Note: the PDK is modified. The flow below ran on ASAP7 with modified .lib files, in which the cells' delays, pin capacitances and power were randomly rescaled. The results are therefore not those of the original ASAP7. The other PDK files (.lef, .gds, wire RC) are unchanged.

### src/rtl/array_serializer_tx.sv
// array_serializer_tx: frame serializer. It captures N words of W bits in one
// valid/ready handshake and sends them as a 1-bit valid/ready stream, MSB first,
// starting with word 0.
// Optional feature: define ARRAY_SERIALIZER_TX_PARITY_EN to append one even-parity
// bit to every frame. That bit carries s_last instead of the last data bit.
//
// Handshake rules (both ports): a beat moves on a rising edge where valid && ready.
// Once s_valid is asserted, s_valid, s_data and s_last hold stable until the beat
// moves. The only exception is abort, which withdraws s_valid.
// in_ready is combinational: it is high in IDLE, except while abort is high.
module array_serializer_tx #(
  parameter int W = 10,
  parameter int N = 5
) (
  input  logic         clk,
  input  logic         rst_n,
  input  logic         in_valid,
  output logic         in_ready,
  input  logic [W-1:0] in_data [0:N-1],
  input  logic         abort,
  output logic         s_valid,
  input  logic         s_ready,
  output logic         s_data,
  output logic         s_last,
  output logic         busy,
  output logic [1:0]   dbg_state
);

  localparam int BW = (W > 1) ? $clog2(W) : 1;
  localparam int WW = (N > 1) ? $clog2(N) : 1;
  localparam logic [BW-1:0] BIT_MAX  = BW'(W - 1);
  localparam logic [WW-1:0] WORD_MAX = WW'(N - 1);

  localparam logic [1:0] ST_IDLE   = 2'd0;
  localparam logic [1:0] ST_SHIFT  = 2'd1;
`ifdef ARRAY_SERIALIZER_TX_PARITY_EN
  localparam logic [1:0] ST_PARITY = 2'd2;
`endif

  logic [1:0]    state;
  logic [W-1:0]  frame [0:N-1];
  logic [BW-1:0] bit_cnt;
  logic [WW-1:0] word_cnt;
  logic [W-1:0]  cur_word;
  logic          last_data;
  logic          xfer;

`ifdef ARRAY_SERIALIZER_TX_PARITY_EN
  logic par_q;
  logic par_in;

  // Even parity over the whole incoming frame. It is latched at capture so the
  // parity bit never depends on in_data after the handshake.
  always_comb begin
    par_in = 1'b0;
    for (int i = 0; i < N; i++) par_in = par_in ^ (^in_data[i]);
  end
`endif

  // Select the word being shifted and flag the final data bit of the frame.
  always_comb begin
    cur_word  = frame[word_cnt];
    last_data = (state == ST_SHIFT) && (word_cnt == WORD_MAX) && (bit_cnt == BIT_MAX);
    xfer      = s_valid && s_ready;
  end

  // Output decode. Every output comes from registered state; abort only gates in_ready.
  always_comb begin
    in_ready  = (state == ST_IDLE) && !abort;
    s_valid   = (state != ST_IDLE);
    busy      = (state != ST_IDLE);
    dbg_state = state;
    s_data    = 1'b0;
    s_last    = 1'b0;
    case (state)
      ST_SHIFT: begin
        s_data = cur_word[BIT_MAX - bit_cnt];
`ifndef ARRAY_SERIALIZER_TX_PARITY_EN
        s_last = last_data;
`endif
      end
`ifdef ARRAY_SERIALIZER_TX_PARITY_EN
      ST_PARITY: begin
        s_data = par_q;
        s_last = 1'b1;
      end
`endif
      default: begin
        s_data = 1'b0;
        s_last = 1'b0;
      end
    endcase
  end

  // Sequencer: capture, bit/word counting, end of frame and abort.
  always_ff @(posedge clk or negedge rst_n) begin
    if (!rst_n) begin
      state    <= ST_IDLE;
      bit_cnt  <= '0;
      word_cnt <= '0;
      for (int i = 0; i < N; i++) frame[i] <= '0;
`ifdef ARRAY_SERIALIZER_TX_PARITY_EN
      par_q    <= 1'b0;
`endif
    end else if (abort) begin
      state    <= ST_IDLE;
      bit_cnt  <= '0;
      word_cnt <= '0;
    end else begin
      case (state)
        ST_IDLE: begin
          if (in_valid && in_ready) begin
            frame    <= in_data;
            bit_cnt  <= '0;
            word_cnt <= '0;
            state    <= ST_SHIFT;
`ifdef ARRAY_SERIALIZER_TX_PARITY_EN
            par_q    <= par_in;
`endif
          end
        end
        ST_SHIFT: begin
          if (xfer) begin
            if (bit_cnt == BIT_MAX) begin
              bit_cnt <= '0;
              if (last_data) begin
                // Clear word_cnt instead of wrapping past the last word.
                word_cnt <= '0;
`ifdef ARRAY_SERIALIZER_TX_PARITY_EN
                state    <= ST_PARITY;
`else
                state    <= ST_IDLE;
`endif
              end else begin
                word_cnt <= word_cnt + 1'b1;
              end
            end else begin
              bit_cnt <= bit_cnt + 1'b1;
            end
          end
        end
`ifdef ARRAY_SERIALIZER_TX_PARITY_EN
        ST_PARITY: begin
          if (xfer) state <= ST_IDLE;
        end
`endif
        default: state <= ST_IDLE;
      endcase
    end
  end

endmodule

### config.mk
export PLATFORM = asap7
export DESIGN_NAME = array_serializer_tx
export DESIGN_NICKNAME = d
export VERILOG_FILES = /design/src/rtl/array_serializer_tx.sv
export SDC_FILE = /design/constraint.sdc
export NUM_CORES = 1
export LEC_CHECK = 0
export BC_NLDM_LIB_FILES = /design/modified/asap7sc7p5t_AO_RVT_FF_nldm_211120.lib /design/modified/asap7sc7p5t_INVBUF_RVT_FF_nldm_220122.lib /design/modified/asap7sc7p5t_OA_RVT_FF_nldm_211120.lib /design/modified/asap7sc7p5t_SIMPLE_RVT_FF_nldm_211120.lib /design/modified/asap7sc7p5t_SEQ_RVT_FF_nldm_220123.lib
export BUFFER_PORTS_ARGS = -buffer_cell BUFx2_ASAP7_75t_R
export CAP_MARGIN = 20
export CELL_PAD_IN_SITES_DETAIL_PLACEMENT = 0
export CELL_PAD_IN_SITES_GLOBAL_PLACEMENT = 1
export CORE_MARGIN = 1
export CORE_UTILIZATION = 45
export CORNER = BC
export DETAILED_ROUTE_END_ITERATION = 10
export HOLD_SLACK_MARGIN = 10.0
export MAX_ROUTING_LAYER = M5
export PLACE_DENSITY_LB_ADDON = 0.1
export SLEW_MARGIN = 0
export SYNTH_ARGS = -nofsm -noshare
export SYNTH_HDL_FRONTEND = slang
export SYNTH_SLANG_ARGS = --single-unit
### constraint.sdc
# times in ps, capacitances in fF
create_clock -name clk -period 350 [get_ports clk]
set_clock_uncertainty 5 [all_clocks]
set_input_delay 17.5 -clock clk [delete_from_list [all_inputs] [get_ports clk]]
set_output_delay 17.5 -clock clk [all_outputs]
set_load 3 [all_outputs]
### asap7_excerpts/config.mk
# Excerpt of asap7/config.mk
# The design's config.mk overrides what is set with ?=.
export DONT_USE_CELLS          = *x1p*_ASAP7* *xp*_ASAP7*
export DONT_USE_CELLS          += SDF* ICG*
export PLACE_DENSITY ?= 0.60
export MIN_ROUTING_LAYER       ?= M2
export MIN_CLK_ROUTING_LAYER   ?= M4
export MAX_ROUTING_LAYER       ?= M7
### asap7_excerpts/tech.lef
# Excerpt of asap7/lef/asap7_tech_1x_201209.lef
LAYER M2
  TYPE ROUTING ;
  DIRECTION HORIZONTAL ;
  WIDTH 0.018 ;
  PITCH 0.045 0.036 ;
END M2
LAYER M3
  TYPE ROUTING ;
  DIRECTION VERTICAL ;
  PITCH 0.036 ;
  WIDTH 0.018 ;
END M3
LAYER M4
  TYPE ROUTING ;
  DIRECTION HORIZONTAL ;
  PITCH 0.048 ;
  WIDTH 0.024 ;
END M4
LAYER M5
  TYPE ROUTING ;
  DIRECTION VERTICAL ;
  PITCH 0.048 ;
  WIDTH 0.024 ;
END M5
LAYER M6
  TYPE ROUTING ;
  DIRECTION HORIZONTAL ;
  PITCH 0.064 ;
  WIDTH 0.032 ;
END M6
LAYER M7
  TYPE ROUTING ;
  DIRECTION VERTICAL ;
  PITCH 0.064 ;
  WIDTH 0.032 ;
  TYPE ROUTING ;
  DIRECTION VERTICAL ;
END M7
# Excerpt of asap7/lef/asap7sc7p5t_28_R_1x_220121a.lef
SITE asap7sc7p5t
  CLASS CORE ;
  SIZE 0.054 BY 0.270 ;
END asap7sc7p5t
### asap7_excerpts/setRC.tcl
# Excerpt of asap7/setRC.tcl
# kohm/um and fF/um, for estimates until the routed wires are extracted.
set_layer_rc -layer M2 -resistance 4.62311E-02 -capacitance 1.84542E-01
set_layer_rc -layer M3 -resistance 3.63251E-02 -capacitance 1.53955E-01
set_layer_rc -layer M4 -resistance 2.03083E-02 -capacitance 1.89434E-01
set_layer_rc -layer M5 -resistance 1.93005E-02 -capacitance 1.71593E-01
set_layer_rc -layer M6 -resistance 1.18619E-02 -capacitance 1.76146E-01
set_layer_rc -layer M7 -resistance 1.25311E-02 -capacitance 1.47030E-01
set_wire_rc -signal -resistance 3.23151E-02 -capacitance 1.73323E-01
set_wire_rc -clock -resistance 5.13971E-02 -capacitance 1.44549E-01
### asap7_excerpts/modified/cells.lib
/* modified .lib: these are not the original PDK's values */
/* An excerpt, not the whole library; the values are the modified ones that the flow read. It holds,
   for a selection of cell families, the type with the most instances after synthesis (run 1). Some
   cells of the worst setup path after layout (run 1) are included. Some of that path's arcs have
   their delay table, with only the index points near the path's slews and loads. Where several
   tables fit an arc's edges, the slowest sets its delay; tables that set no delay on this path are
   left out. Further tables are examples, with their first few index points only. All files have the
   units and conditions of the first. Other cells, attributes and tables are omitted. */
/* /design/modified/asap7sc7p5t_AO_RVT_FF_nldm_211120.lib (modified) */
library (asap7sc7p5t_AO_RVT_FF_nldm_211120) {
  delay_model : table_lookup;
  capacitive_load_unit (1,ff);
  leakage_power_unit : "1pW";
  time_unit : "1ps";
  voltage_unit : "1V";
  input_threshold_pct_fall : 50;
  input_threshold_pct_rise : 50;
  nom_voltage : 0.77;
  output_threshold_pct_fall : 50;
  output_threshold_pct_rise : 50;
  slew_lower_threshold_pct_fall : 10;
  slew_lower_threshold_pct_rise : 10;
  slew_upper_threshold_pct_fall : 90;
  slew_upper_threshold_pct_rise : 90;
  lu_table_template (delay_template_7x7_x1) {
    variable_1 : input_net_transition;
    variable_2 : total_output_net_capacitance;
  }
  power_lut_template (power_template_7x7_x1) {
    variable_1 : input_transition_time;
    variable_2 : total_output_net_capacitance;
  }
  cell (AO21x1_ASAP7_75t_R) {
    area : 0.08748;
    leakage_power () {
      value : 137.785;
    }
    pin (Y) {
      direction : output;
      function : "(A1 * A2) + (B)";
      internal_power () {
        related_pin : "B";
        when : "(!A1 * !A2)";
        rise_power (power_template_7x7_x1) {
          index_1 ("5, 10, 20");
          index_2 ("0.72, 1.44");
          values ( \
            "0.0971591, 0.10173", \
            "0.092494, 0.0962551", \
            "0.0897624, 0.0931718" \
          );
        }
      }
    }
    pin (A1) {
      direction : input;
      capacitance : 0.496006;
    }
    pin (A2) {
      direction : input;
      capacitance : 0.507338;
    }
    pin (B) {
      direction : input;
      capacitance : 0.50757;
    }
  }
  cell (AO222x2_ASAP7_75t_R) {
    area : 0.17496;
    pin (Y) {
      direction : output;
      function : "(A1 * A2) + (B1 * B2) + (C1 * C2)";
      timing () {
        related_pin : "A2";
        timing_sense : positive_unate;
        timing_type : combinational;
        when : "(A1 * B1 * !B2 * C1 * !C2)";
        cell_fall (delay_template_7x7_x1) {
          index_1 ("5, 10, 20, 40");
          index_2 ("1.44, 2.88, 5.76");
          values ( \
            "40.9489, 45.0614, 51.5896", \
            "42.3582, 46.4816, 53.0042", \
            "44.7715, 48.8825, 55.4304", \
            "49.1515, 53.2825, 59.8081" \
          );
        }
      }
    }
    pin (A1) {
      direction : input;
      capacitance : 0.489607;
    }
    pin (A2) {
      direction : input;
      capacitance : 0.4623;
    }
    pin (B1) {
      direction : input;
      capacitance : 0.486538;
    }
    pin (B2) {
      direction : input;
      capacitance : 0.449409;
    }
    pin (C1) {
      direction : input;
      capacitance : 0.52189;
    }
    pin (C2) {
      direction : input;
      capacitance : 0.487482;
    }
  }
}
/* /design/modified/asap7sc7p5t_INVBUF_RVT_FF_nldm_220122.lib (modified) */
library (asap7sc7p5t_INVBUF_RVT_FF_nldm_211120) {
  lu_table_template (delay_template_7x7_x1) {
    variable_1 : input_net_transition;
    variable_2 : total_output_net_capacitance;
  }
  cell (BUFx2_ASAP7_75t_R) {
    area : 0.0729;
    leakage_power () {
      value : 122.64;
    }
    pin (Y) {
      direction : output;
      function : "A";
      timing () {
        related_pin : "A";
        timing_sense : positive_unate;
        timing_type : combinational;
        cell_fall (delay_template_7x7_x1) {
          index_1 ("5, 10, 20");
          index_2 ("2.88, 5.76, 11.52");
          values ( \
            "18.4145, 22.9168, 31.1083", \
            "20.3492, 24.8169, 33.006", \
            "24.0477, 28.5186, 36.6579" \
          );
        }
      }
    }
    pin (A) {
      direction : input;
      capacitance : 0.55396;
    }
  }
  cell (INVx1_ASAP7_75t_R) {
    area : 0.04374;
    leakage_power () {
      value : 53.8167;
    }
    pin (Y) {
      direction : output;
      function : "!A";
      timing () {
        related_pin : "A";
        timing_sense : negative_unate;
        timing_type : combinational;
        cell_rise (delay_template_7x7_x1) {
          index_1 ("5, 10");
          index_2 ("0.72, 1.44");
          values ( \
            "6.53804, 9.02404", \
            "8.3986, 11.141" \
          );
        }
      }
    }
    pin (A) {
      direction : input;
      capacitance : 0.799948;
    }
  }
}
/* /design/modified/asap7sc7p5t_OA_RVT_FF_nldm_211120.lib (modified) */
library (asap7sc7p5t_OA_RVT_FF_nldm_211120) {
  lu_table_template (delay_template_7x7_x1) {
    variable_1 : input_net_transition;
    variable_2 : total_output_net_capacitance;
  }
  cell (OA221x2_ASAP7_75t_R) {
    area : 0.23328;
    pin (Y) {
      direction : output;
      function : "(A1 * B1 * C) + (A1 * B2 * C) + (A2 * B1 * C) + (A2 * B2 * C)";
      timing () {
        related_pin : "B1";
        timing_sense : positive_unate;
        timing_type : combinational;
        when : "(A1 * !A2 * !B2 * C)";
        cell_fall (delay_template_7x7_x1) {
          index_1 ("10, 20");
          index_2 ("1.44, 2.88");
          values ( \
            "24.3308, 27.2195", \
            "26.6031, 29.4832" \
          );
        }
      }
    }
    pin (A1) {
      direction : input;
      capacitance : 0.855998;
    }
    pin (A2) {
      direction : input;
      capacitance : 0.912259;
    }
    pin (B1) {
      direction : input;
      capacitance : 0.839025;
    }
    pin (B2) {
      direction : input;
      capacitance : 0.897992;
    }
    pin (C) {
      direction : input;
      capacitance : 0.877183;
    }
  }
  cell (OAI21x1_ASAP7_75t_R) {
    area : 0.11664;
    leakage_power () {
      value : 105.311;
    }
    pin (Y) {
      direction : output;
      function : "(!A1 * !A2) + (!B)";
    }
    pin (A1) {
      direction : input;
      capacitance : 1.1029;
    }
    pin (A2) {
      direction : input;
      capacitance : 0.960239;
    }
    pin (B) {
      direction : input;
      capacitance : 1.22721;
    }
  }
}
/* /design/modified/asap7sc7p5t_SIMPLE_RVT_FF_nldm_211120.lib (modified) */
library (asap7sc7p5t_SIMPLE_RVT_FF_nldm_250407) {
  lu_table_template (delay_template_7x7) {
    variable_1 : input_net_transition;
    variable_2 : total_output_net_capacitance;
  }
  power_lut_template (power_template_7x7) {
    variable_1 : input_transition_time;
    variable_2 : total_output_net_capacitance;
  }
  cell (AND2x2_ASAP7_75t_R) {
    area : 0.08748;
    cell_leakage_power : 180.037;
    leakage_power () {
      value : 180.037;
    }
    pin (Y) {
      direction : output;
      function : "(A * B)";
      timing () {
        related_pin : "A";
        timing_sense : positive_unate;
        timing_type : combinational;
        cell_rise (delay_template_7x7) {
          index_1 ("5, 10");
          index_2 ("1.44, 2.88, 5.76");
          values ( \
            "16.2724, 19.0587, 23.8651", \
            "17.3585, 20.1422, 24.9423" \
          );
        }
      }
    }
    pin (A) {
      direction : input;
      capacitance : 0.678632;
    }
    pin (B) {
      direction : input;
      capacitance : 0.692413;
    }
  }
  cell (NAND2x1_ASAP7_75t_R) {
    area : 0.08748;
    cell_leakage_power : 81.0553;
    leakage_power () {
      value : 81.0553;
    }
    pin (Y) {
      direction : output;
      function : "(!A) + (!B)";
    }
    pin (A) {
      direction : input;
      capacitance : 1.10056;
    }
    pin (B) {
      direction : input;
      capacitance : 1.10216;
    }
  }
  cell (NAND2x2_ASAP7_75t_R) {
    area : 0.1458;
    pin (Y) {
      direction : output;
      function : "(!A) + (!B)";
      timing () {
        related_pin : "A";
        timing_sense : negative_unate;
        timing_type : combinational;
        cell_rise (delay_template_7x7) {
          index_1 ("20, 40");
          index_2 ("2.88, 5.76, 11.52");
          values ( \
            "15.0945, 19.3299, 27.3105", \
            "20.0873, 25.6102, 34.5225" \
          );
        }
      }
    }
    pin (A) {
      direction : input;
      capacitance : 2.14107;
    }
    pin (B) {
      direction : input;
      capacitance : 2.2662;
    }
  }
  cell (NOR2x1_ASAP7_75t_R) {
    area : 0.08748;
    cell_leakage_power : 65.1395;
    leakage_power () {
      value : 65.1395;
    }
    pin (Y) {
      direction : output;
      function : "(!A * !B)";
      internal_power () {
        related_pin : "B";
        rise_power (power_template_7x7) {
          index_1 ("5, 10");
          index_2 ("0.72, 1.44, 2.88");
          values ( \
            "0.745955, 0.763194, 0.777059", \
            "0.726788, 0.741084, 0.759924" \
          );
        }
      }
    }
    pin (A) {
      direction : input;
      capacitance : 1.26375;
    }
    pin (B) {
      direction : input;
      capacitance : 1.28086;
    }
  }
  cell (NOR2x2_ASAP7_75t_R) {
    area : 0.1458;
    pin (Y) {
      direction : output;
      function : "(!A * !B)";
      timing () {
        related_pin : "B";
        timing_sense : negative_unate;
        timing_type : combinational;
        cell_fall (delay_template_7x7) {
          index_1 ("20, 40");
          index_2 ("1.44, 2.88, 5.76");
          values ( \
            "12.3303, 15.9431, 21.7306", \
            "15.5207, 20.2171, 27.7834" \
          );
        }
      }
    }
    pin (A) {
      direction : input;
      capacitance : 2.44564;
    }
    pin (B) {
      direction : input;
      capacitance : 2.58283;
    }
  }
  cell (OR2x2_ASAP7_75t_R) {
    area : 0.08748;
    cell_leakage_power : 114.275;
    leakage_power () {
      value : 114.275;
    }
    pin (Y) {
      direction : output;
      function : "(A) + (B)";
    }
    pin (A) {
      direction : input;
      capacitance : 0.591343;
    }
    pin (B) {
      direction : input;
      capacitance : 0.589203;
    }
  }
  cell (OR4x1_ASAP7_75t_R) {
    area : 0.10206;
    pin (Y) {
      direction : output;
      function : "(A) + (B) + (C) + (D)";
      timing () {
        related_pin : "D";
        timing_sense : positive_unate;
        timing_type : combinational;
        cell_fall (delay_template_7x7) {
          index_1 ("5, 10");
          index_2 ("0.72, 1.44, 2.88");
          values ( \
            "28.0251, 31.1906, 36.3683", \
            "28.8996, 32.0628, 37.235" \
          );
        }
      }
    }
    pin (A) {
      direction : input;
      capacitance : 0.676638;
    }
    pin (B) {
      direction : input;
      capacitance : 0.632054;
    }
    pin (C) {
      direction : input;
      capacitance : 0.630704;
    }
    pin (D) {
      direction : input;
      capacitance : 0.649356;
    }
  }
  cell (TIEHIx1_ASAP7_75t_R) {
    area : 0.04374;
    cell_leakage_power : 1.07241;
    leakage_power () {
      value : 1.07241;
    }
    pin (H) {
      direction : output;
      function : "1";
    }
  }
  cell (XNOR2x2_ASAP7_75t_R) {
    area : 0.16038;
    cell_leakage_power : 319.536;
    leakage_power () {
      value : 319.536;
    }
    pin (Y) {
      direction : output;
      function : "(A * B) + (!A * !B)";
      timing () {
        related_pin : "A";
        timing_sense : non_unate;
        timing_type : combinational;
        cell_rise (delay_template_7x7) {
          index_1 ("5, 10");
          index_2 ("1.44, 2.88");
          values ( \
            "31.5177, 34.9641", \
            "33.2739, 36.7285" \
          );
        }
      }
    }
    pin (A) {
      direction : input;
      capacitance : 0.919904;
    }
    pin (B) {
      direction : input;
      capacitance : 0.862189;
    }
  }
}
/* /design/modified/asap7sc7p5t_SEQ_RVT_FF_nldm_220123.lib (modified) */
library (asap7sc7p5t_SEQ_RVT_FF_nldm_220123) {
  lu_table_template (delay_template_7x7) {
    variable_1 : input_net_transition;
    variable_2 : total_output_net_capacitance;
  }
  power_lut_template (passive_power_template_7x1) {
    variable_1 : input_transition_time;
  }
  cell (DFFASRHQNx1_ASAP7_75t_R) {
    area : 0.37908;
    leakage_power () {
      value : 223.085;
    }
    pin (QN) {
      direction : output;
      function : "IQN";
      timing () {
        related_pin : "CLK";
        timing_sense : non_unate;
        timing_type : rising_edge;
        cell_fall (delay_template_7x7) {
          index_1 ("20, 40, 80");
          index_2 ("2.88, 5.76, 11.52");
          values ( \
            "54.165, 64.3738, 80.8383", \
            "58.5509, 68.7679, 85.2424", \
            "64.3934, 74.6058, 91.0979" \
          );
        }
      }
    }
    pin (CLK) {
      direction : input;
      capacitance : 0.422648;
      internal_power () {
        when : "(!D * !RESETN * !SETN * !QN)";
        rise_power (passive_power_template_7x1) {
          index_1 ("5, 10");
          values ( \
            "0.3345, 0.32966" \
          );
        }
      }
    }
    pin (D) {
      direction : input;
      capacitance : 0.52368;
    }
    pin (RESETN) {
      direction : input;
      capacitance : 0.674444;
    }
    pin (SETN) {
      direction : input;
      capacitance : 0.978146;
    }
    ff (IQN,IQNN) {
      clear : "!SETN";
      clocked_on : "CLK";
      next_state : "!D";
      preset : "!RESETN";
    }
  }
}
The following results are with the modified .lib, not the original.
The excerpt's cells in the synthesized netlist (run 1)
{"cell_type": "AO21x1", "count": 59, "total_area_um2": 5.161}
{"cell_type": "DFFASRHQNx1", "count": 58, "total_area_um2": 21.987}
{"cell_type": "NOR2x1", "count": 56, "total_area_um2": 4.899}
{"cell_type": "INVx1", "count": 20, "total_area_um2": 0.875}
{"cell_type": "BUFx2", "count": 17, "total_area_um2": 1.239}
{"cell_type": "NAND2x1", "count": 14, "total_area_um2": 1.225}
{"cell_type": "AND2x2", "count": 13, "total_area_um2": 1.137}
{"cell_type": "OAI21x1", "count": 11, "total_area_um2": 1.283}
{"cell_type": "OR2x2", "count": 11, "total_area_um2": 0.962}
{"cell_type": "XNOR2x2", "count": 3, "total_area_um2": 0.481}
{"cell_type": "OR4x1", "count": 3, "total_area_um2": 0.306}
{"cell_type": "AO222x2", "count": 2, "total_area_um2": 0.350}
{"cell_type": "OA221x2", "count": 1, "total_area_um2": 0.233}
{"cell_type": "NAND2x2", "count": 1, "total_area_um2": 0.146}
{"cell_type": "NOR2x2", "count": 1, "total_area_um2": 0.146}
{"cell_type": "TIEHIx1", "count": 1, "total_area_um2": 0.044}
{"cell_type": "types not in the excerpt (16)", "count": 51, "total_area_um2": 5.701}
{"cell_type": "all cells", "count": 322, "total_area_um2": 46.175}

Cell delays on the worst setup path of the routed design (run 1)
Loads are pin plus wire capacitance. Wire resistance can move a delay away from a plain table lookup.
{"block": "layout_path_start", "kind": "register to output", "launch_clock_arrival_ps": 53.9}
{"cell_type": "DFFASRHQNx1", "arc": "CLK to QN", "edge_in_out": "rise to fall", "input_wire_delay_ps": 0.0, "in_slew_ps": 25.3, "output_load_fF": 3.05, "arc_delay_ps": 55.8}
{"cell_type": "BUFx6f", "arc": "A to Y", "edge_in_out": "fall to fall", "input_wire_delay_ps": 0.2, "in_slew_ps": 29.8, "output_load_fF": 17.30, "arc_delay_ps": 27.2}
{"cell_type": "NAND2x2", "arc": "A to Y", "edge_in_out": "fall to rise", "input_wire_delay_ps": 6.7, "in_slew_ps": 32.0, "output_load_fF": 4.54, "arc_delay_ps": 20.9}
{"cell_type": "NOR2x2", "arc": "B to Y", "edge_in_out": "rise to fall", "input_wire_delay_ps": 0.4, "in_slew_ps": 24.6, "output_load_fF": 2.20, "arc_delay_ps": 15.1}
{"cell_type": "AO222x2", "arc": "A2 to Y", "edge_in_out": "fall to fall", "input_wire_delay_ps": 0.1, "in_slew_ps": 18.5, "output_load_fF": 0.98, "arc_delay_ps": 43.1}
{"cell_type": "OA221x2", "arc": "B1 to Y", "edge_in_out": "fall to fall", "input_wire_delay_ps": 0.1, "in_slew_ps": 12.9, "output_load_fF": 0.71, "arc_delay_ps": 23.5}
{"cell_type": "OR4x1", "arc": "D to Y", "edge_in_out": "fall to fall", "input_wire_delay_ps": 0.0, "in_slew_ps": 9.1, "output_load_fF": 1.30, "arc_delay_ps": 31.2}
{"cell_type": "AO31x2", "arc": "A3 to Y", "edge_in_out": "fall to fall", "input_wire_delay_ps": 0.1, "in_slew_ps": 14.3, "output_load_fF": 0.65, "arc_delay_ps": 20.8}
{"cell_type": "BUFx2", "arc": "A to Y", "edge_in_out": "fall to fall", "input_wire_delay_ps": 0.1, "in_slew_ps": 6.5, "output_load_fF": 3.20, "arc_delay_ps": 19.4}
{"block": "layout_capture", "arrival_time_ps": 318.9, "required_time_ps": 327.5, "setup_slack_ps": 8.6}

The following results are with the modified .lib, not the original.
==> flow_metrics.tcl, run 1 <==
set metrics [dict create \
    route.antenna.remaining_nets 0 \
    area.growth.synth_to_final_pct 45.6 \
    drt-pass1-iter-count 4 \
    wl_um 1020 \
    cap_violations 0 \
    critical_path.startpoint_type "flop" \
    finalMaxSlewViolations 0 \
    main_combinational_cell_family_by_area_after_synthesis "simple AND/OR/NAND/NOR gates" \
    vias_per_cell 5.77 \
    post_drt_wl_per_cell_um 1.51 \
    tritoncts "built" \
    die-area_um2 147 \
    floorplan.io_pins 62 \
    worst_setup_path_startpoint "word_cnt[0]" \
    clkSlewWorstSetupHoldPaths_ps 25 \
    cpMaxStageDelayCell "DFFASRHQNx1_ASAP7_75t_R" \
    die_w_um 12.1 \
    critical_path_max_stage_delay_ps 56 \
    cts_buffers 9 \
    timing.setup.critical_path_class "flop to output pin" \
    final_common_cell "BUFx2_ASAP7_75t_R" \
    r2r_start "dbg_state[0]" \
    num-fill-cells 551 \
    cts.htree.levels 3 \
    antenna-diode-count 0 \
    worst-endpoint-arrival_ps 319 \
    synth_cell_types 32 \
    stdcell_count 675 \
    wire_length_of_the_first_global_routing_pass_um 1630 \
    syn_area_per_cell_um2 0.143 \
    post_synth_and_or_nand_nor_area_fraction_pct 22.5 \
    setup_total_negative_slack_ps 0 \
    preCtsSetupSlack_ps 57.5 \
    hold_viol_final 0 \
    vdd_drop_max_v 0.00372 \
    cts_buffer_depth 2 \
    numPortBuffers 60 \
    cellLeakagePower_uw 0.0465 \
    yosys_register_bits 58 \
    initial_utilization_pct 45.8 \
    synth-compound-area-share_pct 21.6 \
    final_util_pct 66.6 \
    final_hold_slack_ps 6.33 \
    cpLargestDelayFamily "compound AO/OA/AOI/OAI gates" \
    cp-end-kind "output pin" \
    synthesis.area_um2 46.2 \
    global_route.usage.total_pct 11.2 \
    fp.coreArea_um2 101 \
    synth-xor-area-share_pct 1.42 \
    dr_total_vias 3892 \
    final.period_utilization_pct 97.5 \
    post_synth_inst_count 322 \
    clockRootBuffer "BUFx2_ASAP7_75t_R" \
    clock.fmax_mhz 2930 \
    worst_hold_path_type "input port to asynchronous set/reset pin" \
    synth_fa_ha_area_share_pct 0 \
    drc 0 \
    grt_max_degree 59 \
    final_cell_mix "BUFx2_ASAP7_75t_R, AO21x1_ASAP7_75t_R, DFFASRHQNx1_ASAP7_75t_R, TIEHIx1_ASAP7_75t_R, NOR2x1_ASAP7_75t_R" \
    final_net_count 652 \
    post_route_cells_drive_above_1_share_pct 48.8 \
    dr.first_iter.drc_count 98 \
    setup_viol 0 \
    dp_cells 495 \
    cp_num_buf_inv 2 \
    critical_path.max_fanout 19 \
    worst_slew_margin_rel_pct 33.7 \
    grt_pass1_vias 3589 \
    crit_chain "BUFx6f -> NAND2x2 -> NOR2x2 -> AO222x2 -> OA221x2 -> OR4x1 -> AO31x2 -> BUFx2" \
    placement_rows 37 \
    power_density_nw_per_um2 9840 \
    die_h_um 12.1 \
    critPathRequiredTime_ps 328 \
    synth-seq-area-share_pct 47.6 \
    yosysWarningCount 1 \
    detailed_place_hpwl_um 654 \
    final_critical_path_setup_slack_ps 8.64 \
    globalRoute.totalOverflow 0 \
    max_slew.worst_pin.slew_ps 212 \
    clock_sink_count 58 \
    insertion_delay_ps 54 \
    final_period_minus_worst_setup_slack_ps 341 \
    gp_congestion 0.612 \
    outcome "complete, no violations" \
]
metal layers:
| layer | up-vias | GRT usage, % | wire (um) |
|---|---|---|---|
| M5 | 0 | 3.00 | 40 |
| M4 | 51 | 2.93 | 70 |
| M6 | 0 | - | 0 |
| M2 | 2086 | 18.8 | 387 |
| M3 | 191 | 17.3 | 520 |
| M7 | - | - | 0 |
| M1 | 1564 | - | - |
path summary, 6_finish.rpt:
| check | depth (start not counted) | slack, ps | endpoint |
|---|---|---|---|
| worst max-delay path | 8 | 9 | s_data |
| worst min-delay path | 2 | 6 | bit_cnt[3] |
| worst max register to register | 5 | 77 | frame[38] |
| worst min register to register | 2 | 60 | bit_cnt[3] |
| max in group asynchronous | 3 | 265 | bit_cnt[2] |
| min in group clk | 5 | 17 | frame[1] |
report_power, final:
| part | switching (uW) | internal [uW] | leakage (uW) |
|---|---|---|---|
| Sequential | 46.9 | 262 | 0.00766 |
| Clock | 81.3 | 46.3 | 0.00103 |
| Combinational | 88.7 | 136 | 0.0378 |
worst reg2reg max path, delay by kind of cell, from the launching register on:
| kind | cells | stage delay (ps) |
|---|---|---|
| buffers and inverters | 2 | 95 |
| AO/OA/AOI/OAI | 1 | 18 |
| AND/OR/NAND/NOR | 2 | 72 |
| flip-flops | 1 | 69 |
area by class of cell:
type                            instances  area, um^2  area share, %
Sequential cell                        58        22.0           32.7
Multi-Input combinational cell        217        21.1           31.4
Timing Repair Buffer                  231        17.3           25.7
Tie cell                               59        2.58           3.84
Tap cell                               74        2.16           3.21
Clock buffer                           11       0.948           1.41
Inverter                               21       0.948           1.41
Clock inverter                          4       0.175          0.260
kinds of logic (layout without fill, tap and decap cells):
group	after synthesis	after routing
AOI/OAI and AO/OA	97	97
xor gates and xnor gates	4	4
buffers and inverters	45	267
DFF	58	58
other	2	59
and+or+nand+nor	116	116
what timing repair did:
| item | in CTS | in global routing |
|---|---|---|
| endpoints found under the hold margin | 114 | 60 |
| resized for setup | 0 | 4 |
| hold buffers | 105 | 55 |
| setup buffers | 2 | 3 |
| endpoints found under the setup margin | 1 | 1 |
| cloned | 0 | 0 |
stage by stage:
stage	area, um^2	power (uW)
after floorplan	48.7	439
after global placement	53.8	473
after detailed placement	53.8	474
after CTS	62.8	641
after global routing	67.2	688
final	67.2	661
state kept, by name (all words and copies together), names as in the netlist:
signal / flops
frame: 50
bit_cnt: 4
word_cnt: 3
dbg_state: 1
Yosys cell counts:
cell / instances / share of area, %
AND2x2_ASAP7_75t_R: 13 / 2.5
AND3x1_ASAP7_75t_R: 9 / 1.7
AND4x1_ASAP7_75t_R: 3 / 0.66
AO21x1_ASAP7_75t_R: 59 / 11
AO221x1_ASAP7_75t_R: 3 / 0.95
AO222x2_ASAP7_75t_R: 2 / 0.76
AO31x2_ASAP7_75t_R: 1 / 0.51
AO32x1_ASAP7_75t_R: 1 / 0.25
AO33x2_ASAP7_75t_R: 1 / 0.32
AOI21x1_ASAP7_75t_R: 4 / 1.0
BUFx2_ASAP7_75t_R: 17 / 2.7
BUFx3_ASAP7_75t_R: 2 / 0.38
BUFx6f_ASAP7_75t_R: 5 / 1.6
DFFASRHQNx1_ASAP7_75t_R: 58 / 48
INVx1_ASAP7_75t_R: 20 / 1.9
INVx2_ASAP7_75t_R: 1 / 0.13
NAND2x1_ASAP7_75t_R: 14 / 2.7
NAND2x2_ASAP7_75t_R: 1 / 0.32
NOR2x1_ASAP7_75t_R: 56 / 11
NOR2x2_ASAP7_75t_R: 1 / 0.32
OA211x2_ASAP7_75t_R: 9 / 2.3
OA21x2_ASAP7_75t_R: 5 / 1.1
OA221x2_ASAP7_75t_R: 1 / 0.51
OAI21x1_ASAP7_75t_R: 11 / 2.8
OR2x2_ASAP7_75t_R: 11 / 2.1
OR3x1_ASAP7_75t_R: 4 / 0.76
OR4x1_ASAP7_75t_R: 3 / 0.66
OR5x1_ASAP7_75t_R: 1 / 0.25
TIEHIx1_ASAP7_75t_R: 1 / 0.095
TIELOx1_ASAP7_75t_R: 1 / 0.095
XNOR2x2_ASAP7_75t_R: 3 / 1.0
XOR2x1_ASAP7_75t_R: 1 / 0.38
No activity file was read; power rests on OpenSTA's default activity.
==> run 2, diff against run 1 <==
- CELL_PAD_IN_SITES_DETAIL_PLACEMENT: 0 -> default
- CELL_PAD_IN_SITES_GLOBAL_PLACEMENT: 1 -> default
- PLACE_DENSITY: default -> 0.68
- PLACE_DENSITY_LB_ADDON: 0.1 -> default
The following results are with the modified .lib, not the original.
==> run 2 against run 1 <==
  * Combinational power about the same
  * Via count up 0.54%
  * Critical path depth did not move
  * Critical endpoint unchanged
  * Highest routed layer unchanged
  * Hold slack gained 1.2 ps
  * Global-route usage is 0.11 points higher
  * Wire length up 0.39%
  * Non-clock buffer count decreased by 2
==> flow_metrics.tcl, run 2 (synthesis gave the netlist of run 1 again) <==
set metrics [dict create \
    outcome "complete, no violations" \
    post_route_cells_drive_above_1_share_pct 48.8 \
    cts_buffer_depth 2 \
    post_drt_wl_per_cell_um 1.52 \
    timing.reg2reg.setup_slack_ps 70 \
    cellLeakagePower_uw 0.0462 \
    r2r_start "dbg_state[0]" \
    cts_buffers 9 \
    insertion_delay_ps 52 \
    final_net_count 650 \
    cts.htree.levels 3 \
    final_period_minus_worst_setup_slack_ps 331 \
    reg2reg_depth 5 \
    drt-pass1-iter-count 4 \
    tritoncts "built" \
    worst_hold_path_type "input port to asynchronous set/reset pin" \
    dr.first_iter.drc_count 73 \
    route.antenna.remaining_nets 0 \
    critical_path.max_fanout 14 \
    dr_total_vias 3913 \
    hold_viol_final 0 \
    worst-endpoint-arrival_ps 309 \
    dpl-instance-area_um2 53.7 \
    clock.fmax_mhz 3020 \
    antenna-diode-count 0 \
    initial_utilization_pct 45.8 \
    final_cell_mix "BUFx2_ASAP7_75t_R, AO21x1_ASAP7_75t_R, DFFASRHQNx1_ASAP7_75t_R, TIEHIx1_ASAP7_75t_R, NOR2x1_ASAP7_75t_R" \
    critical_path.startpoint_type "flop" \
    area.growth.synth_to_final_pct 45.4 \
    wire_length_of_the_first_global_routing_pass_um 1670 \
    die_w_um 12.1 \
    clockRootBuffer "BUFx2_ASAP7_75t_R" \
    final.period_utilization_pct 94.6 \
    setup_viol 0 \
    clock_sink_count 58 \
    floorplan.io_pins 62 \
    stdcell_count 674 \
    global_route.usage.total_pct 11.3 \
    die-area_um2 147 \
    drc 0 \
    grt_max_degree 66 \
    globalRoute.totalOverflow 0 \
    cap_violations 0 \
    worst_slew_margin_rel_pct 33.4 \
    gp_congestion 0.624 \
    placement_rows 37 \
    setup_total_negative_slack_ps 0 \
    grt_pass1_vias 3622 \
    timing.setup.critical_path_class "flop to output pin" \
    clkSlewWorstSetupHoldPaths_ps 24 \
    max_slew.worst_pin.slew_ps 213 \
    numPortBuffers 60 \
    stdcell_area_um2 67.1 \
    power_density_nw_per_um2 10100 \
    largest_register_ff_count 50 \
    wl_um 1020 \
    finalMaxSlewViolations 0 \
    detailed_place_hpwl_um 626 \
    register_with_the_most_flip_flops "frame" \
    critPathRequiredTime_ps 328 \
    die_h_um 12.1 \
    vias_per_cell 5.81 \
    final_common_cell "BUFx2_ASAP7_75t_R" \
    dp_cells 494 \
    fp.coreArea_um2 101 \
    biggestRegsByFlops "frame: 50 flops, bit_cnt: 4 flops, word_cnt: 3 flops" \
    cp-end-kind "output pin" \
    worstReg2RegEnd "frame[23]" \
    vdd_drop_max_v 0.00329 \
    final_critical_path_setup_slack_ps 18.8 \
    rsz0062_at_grt "no" \
    preCtsSetupSlack_ps 58.8 \
]
[run 2: changes by cell type in the layout (fill, tap and decap cells not counted), sizes merged]
cell | previous run | this run
BUF | 242 | 241
[run 2: worst max-delay path by stage]
stage	end	slack [ps]	start
final	s_data	19	word_cnt[1]
after global routing	s_data	5	word_cnt[0]
after CTS	s_data	4	word_cnt[2]
after detailed placement	s_data	59	word_cnt[1]
after global placement	s_data	59	word_cnt[1]
after floorplan	s_data	107	word_cnt[1]
[run 2: power by group]
group          internal, uW  switching [uW]
clock                  55.4            85.0
combinational           137            89.5
sequential              262            46.4
total                   454             221
[run 2: area by class of cell]
cell class	count	area (um^2)
clock buffer	12	1.09
clock inverter	4	0.219
tie	59	2.58
timing repair buffer	229	17.0
sequential	58	22.0
inverter	21	0.933
tap	74	2.16
multi-input combinational	217	21.1
fill	536	33.8
[run 2: stage by stage]
stage	hold slack (ps)	power (uW)	utilization [%]
2_1_floorplan	-5.42	439	-
3_5_place_dp	32.9	472	53.2
3_3_place_gp	32.6	472	53.2
6_report	7.51	675	66.5
5_1_grt	10.4	700	66.5
4_1_cts	-26.2	652	62.3
[run 2: worst max-delay path, stage by stage, from the launching register on]
cell	delay, ps
DFFASRHQNx1_ASAP7_75t_R	58
BUFx3_ASAP7_75t_R	33
OR2x2_ASAP7_75t_R	24
OAI21x1_ASAP7_75t_R	8
AO222x2_ASAP7_75t_R	41
OA211x2_ASAP7_75t_R	23
OR5x1_ASAP7_75t_R	30
AO31x2_ASAP7_75t_R	18
BUFx2_ASAP7_75t_R	19
[run 2: routing by layer]
layer / routed length [um] / GRT usage [%] / share of wire (%) / vias to the layer above
M7: 0 / - / 0 / -
M1: - / - / - / 1561
M5: 40 / 3.20 / 3.9 / 0
M3: 528 / 17.5 / 52 / 206
M2: 379 / 19.2 / 37 / 2099
M6: 0 / - / 0 / 0
M4: 74 / 2.53 / 7.2 / 47
[run 2: repair_timing]
item / 4_1_cts / 5_1_grt
endpoints found under the setup margin: 1 / 1
gates resized for setup: 0 / 3
setup buffers: 2 / 3
hold endpoints to repair: 114 / 79
hold buffers: 105 / 54
==> run 3, diff against run 2 <==
- ABC_AREA: default -> 1
- PLACE_DENSITY: 0.68 -> 0.67
The following results are with the modified .lib, not the original.
==> run 3 against run 2 <==
  * Synthesized cell count increased by 9.3%
  * Clock power decreased by 14%
  * Non-clock buffer count decreased by 31
  * Cell count unchanged
  * Combinational power increased by 31%
  * Via count increased by 1.1%
  * First-iteration DRC count decreased by 12%
  * Worst setup slack improved by 2.1 ps
  * Global-route usage about the same
  * Synthesized area increased by 4.3%
  * Sequential share of layout area increased by 0.27 points
  * Critical path depth increased by 3
==> flow_metrics.tcl, run 3 <==
set metrics [dict create \
    netlist.top_cell.by_area "DFFASRHQNx1_ASAP7_75t_R" \
    seq_power_share_pct 43.0 \
    yosysTopAreaCellShare_pct 45.7 \
    antenna-diode-count 0 \
    setup_total_negative_slack_ps 0 \
    rsz0062_at_grt "no" \
    clock_power_share_pct 16.5 \
    final_net_count 648 \
    cts.htree.levels 3 \
    drc 0 \
    area.growth.synth_to_final_pct 38.2 \
    final_period_minus_worst_setup_slack_ps 329 \
    max_slew.worst_pin.slew_ps 188 \
    globalRoute.totalOverflow 0 \
    fp.coreArea_um2 106 \
    largest_register_ff_count 50 \
    synthesis.area_um2 48.2 \
    synth-seq-area-share_pct 45.7 \
    biggestRegsByFlops "frame: 50 flops, bit_cnt: 4 flops, word_cnt: 3 flops" \
    cpMaxStageDelayCell "DFFASRHQNx1_ASAP7_75t_R" \
    r2r_start "dbg_state[0]" \
    cpLargestDelayFamily "simple AND/OR/NAND/NOR gates" \
    drt-pass1-iter-count 2 \
    dr.first_iter.drc_count 64 \
    worst_slew_margin_rel_pct 41.1 \
    initial_utilization_pct 45.5 \
    intPower_uw 464 \
    dr_total_vias 3955 \
    grt_pass1_vias 3626 \
    global_route.usage.total_pct 11.3 \
    placement_rows 38 \
    net_sw_share_pct 36.4 \
    num-fill-cells 587 \
    yosys_most_used_dff "DFFASRHQNx1_ASAP7_75t_R" \
    clkSlewWorstSetupHoldPaths_ps 24 \
    critical_path.startpoint_type "flop" \
    clockRootBuffer "BUFx2_ASAP7_75t_R" \
    critical_path.max_fanout 9 \
    numPortBuffers 60 \
    clock.fmax_mhz 3040 \
    grt_max_degree 59 \
    post_drt_wl_per_cell_um 1.53 \
    worst-endpoint-arrival_ps 307 \
    critical_path_max_stage_delay_ps 77 \
    gp_congestion 0.651 \
    final_common_cell "BUFx2_ASAP7_75t_R" \
    wire_length_of_the_first_global_routing_pass_um 1680 \
    worst_hold_path_type "input port to asynchronous set/reset pin" \
    ys_top_cells_by_area "DFFASRHQNx1_ASAP7_75t_R, NAND2x1_ASAP7_75t_R, OAI21x1_ASAP7_75t_R" \
    post_synth_inst_count 352 \
    die_w_um 12.3 \
    insertion_delay_ps 52 \
    setup_viol 0 \
    critPathRequiredTime_ps 328 \
    post_route_cells_drive_above_1_share_pct 44.0 \
    syn_area_per_cell_um2 0.137 \
    timing.setup.critical_path_class "flop to output pin" \
    synth_common_cells "DFFASRHQNx1_ASAP7_75t_R, NAND2x1_ASAP7_75t_R, INVx1_ASAP7_75t_R, OA21x2_ASAP7_75t_R, AO21x1_ASAP7_75t_R" \
    cp-end-kind "output pin" \
    die_h_um 12.3 \
    register_with_the_most_flip_flops "frame" \
    combinationalPowerShare_pct 40.5 \
    synth_most_common_cell "DFFASRHQNx1_ASAP7_75t_R" \
    reg2reg_depth 6 \
    fin_total_pwr_uw 730 \
    detailed_place_hpwl_um 713 \
    clock_sink_count 58 \
    cts_buffers 9 \
    timing.reg2reg.setup_slack_ps 108 \
    cts_buffer_depth 2 \
    worstReg2RegEnd "frame[10]" \
    cp_num_buf_inv 3 \
    hold_viol_final 0 \
    cellLeakagePower_uw 0.0441 \
    final_cell_mix "BUFx2_ASAP7_75t_R, DFFASRHQNx1_ASAP7_75t_R, TIEHIx1_ASAP7_75t_R, NAND2x1_ASAP7_75t_R, INVx1_ASAP7_75t_R" \
    die-area_um2 152 \
    floorplan.io_pins 62 \
    final.period_utilization_pct 94.0 \
    tritoncts "built" \
    route.antenna.remaining_nets 0 \
    fraction_of_synthesis_flops_using_an_asynchronous_set_or_reset_pin_pct 100 \
    yosysWarningCount 1 \
    yosys_register_bits 58 \
    crit_chain "NAND2x2 -> NOR2x2 -> INVx3 -> OAI21x1 -> AOI21x1 -> NOR2x1 -> NOR2x1 -> OAI21x1 -> NAND2x1 -> INVx2 -> BUFx2" \
    cap_violations 0 \
    power_density_nw_per_um2 11000 \
    vdd_drop_max_v 0.00362 \
    wl_um 1030 \
    finalMaxSlewViolations 0 \
    outcome "complete, no violations" \
    synth_cell_types 24 \
    vias_per_cell 5.87 \
    switching_power_uw 266 \
]
## run 3: cell count changes in the layout (fill, tap and decap cells not counted), moves of 21 or more
cell,delta
OAI21x1_ASAP7_75t_R,+23
NOR2x1_ASAP7_75t_R,-43
OA21x2_ASAP7_75t_R,+32
NAND2x1_ASAP7_75t_R,+32
BUFx2_ASAP7_75t_R,-25
AO21x1_ASAP7_75t_R,-24
AND3x1_ASAP7_75t_R,+21
## run 3: per-stage QoR
stage	hold WS [ps]	setup WS, ps	util (%)	area (um^2)	cells
detailed placement	30.6	79.6	52.9	55.9	527
finish	8.93	20.9	62.9	66.6	674
global route	10.7	7.28	62.9	66.6	674
CTS	-14.1	18.9	61.5	65.0	653
global placement	30.5	84.3	52.9	55.9	527
floorplan	-5.42	125	-	50.7	409
## run 3: worst max path at each step
stage	startpoint	endpoint	slack, ps	cells after the start
after floorplan	word_cnt[1]	s_data	125	11
after global placement	word_cnt[0]	s_data	84	11
after detailed placement	word_cnt[1]	s_data	80	11
after CTS	word_cnt[1]	s_data	19	11
after global routing	word_cnt[1]	s_data	7	11
final	word_cnt[1]	s_data	21	11
## run 3: metal layers
metal	global-route usage, %	vias to the layer above	wire length, um
M3	16.1	200	494
M2	20.9	2147	414
M1	-	1567	-
M6	-	0	0
M7	-	-	0
M4	2.65	41	80
M5	3.07	0	39
## run 3: area by class of cell
type | count | area (um^2) | share of cell area, %
tie | 59 | 2.58 | 3.88
sequential | 58 | 22.0 | 33.0
tap | 76 | 2.22 | 3.33
inverter | 45 | 2.08 | 3.13
multi-input combinational | 222 | 22.0 | 33.0
clock inverter | 4 | 0.204 | 0.307
timing repair buffer | 198 | 14.7 | 22.0
clock buffer | 12 | 0.875 | 1.31
## run 3: power by group through the flow
stage / Sequential [uW] / Clock, uW / Combinational, uW
floorplan: 311 / 0 / 223
global placement: 320 / 0 / 252
detailed placement: 321 / 0 / 253
CTS: 314 / 122 / 291
global route: 317 / 129 / 312
finish: 314 / 121 / 296
## run 3: worst reg2reg max path: cells and delay by family (launching register included)
kind	cells	stage delay [ps]
AO/OA/AOI/OAI	1	26
AND/OR/NAND/NOR	2	68
flip-flops	1	56
buffers and inverters	3	73
## run 3: logic make-up (layout without fill, tap and decap cells)
family,after synthesis,in the layout,share of synthesized area (%)
buf+inv,70,259,8.66
simple gates,100,100,19.0
flops,58,58,45.7
xor+xnor,1,1,0.333
compound gates,121,121,26.1
other cells,2,59,0.182
## run 3: what timing repair did
| action | 4_1_cts | 5_1_grt |
|---|---|---|
| hold buffers | 110 | 21 |
| endpoints found under the hold margin | 115 | 55 |
| gates resized for setup | 0 | 0 |
| setup buffers | 0 | 0 |
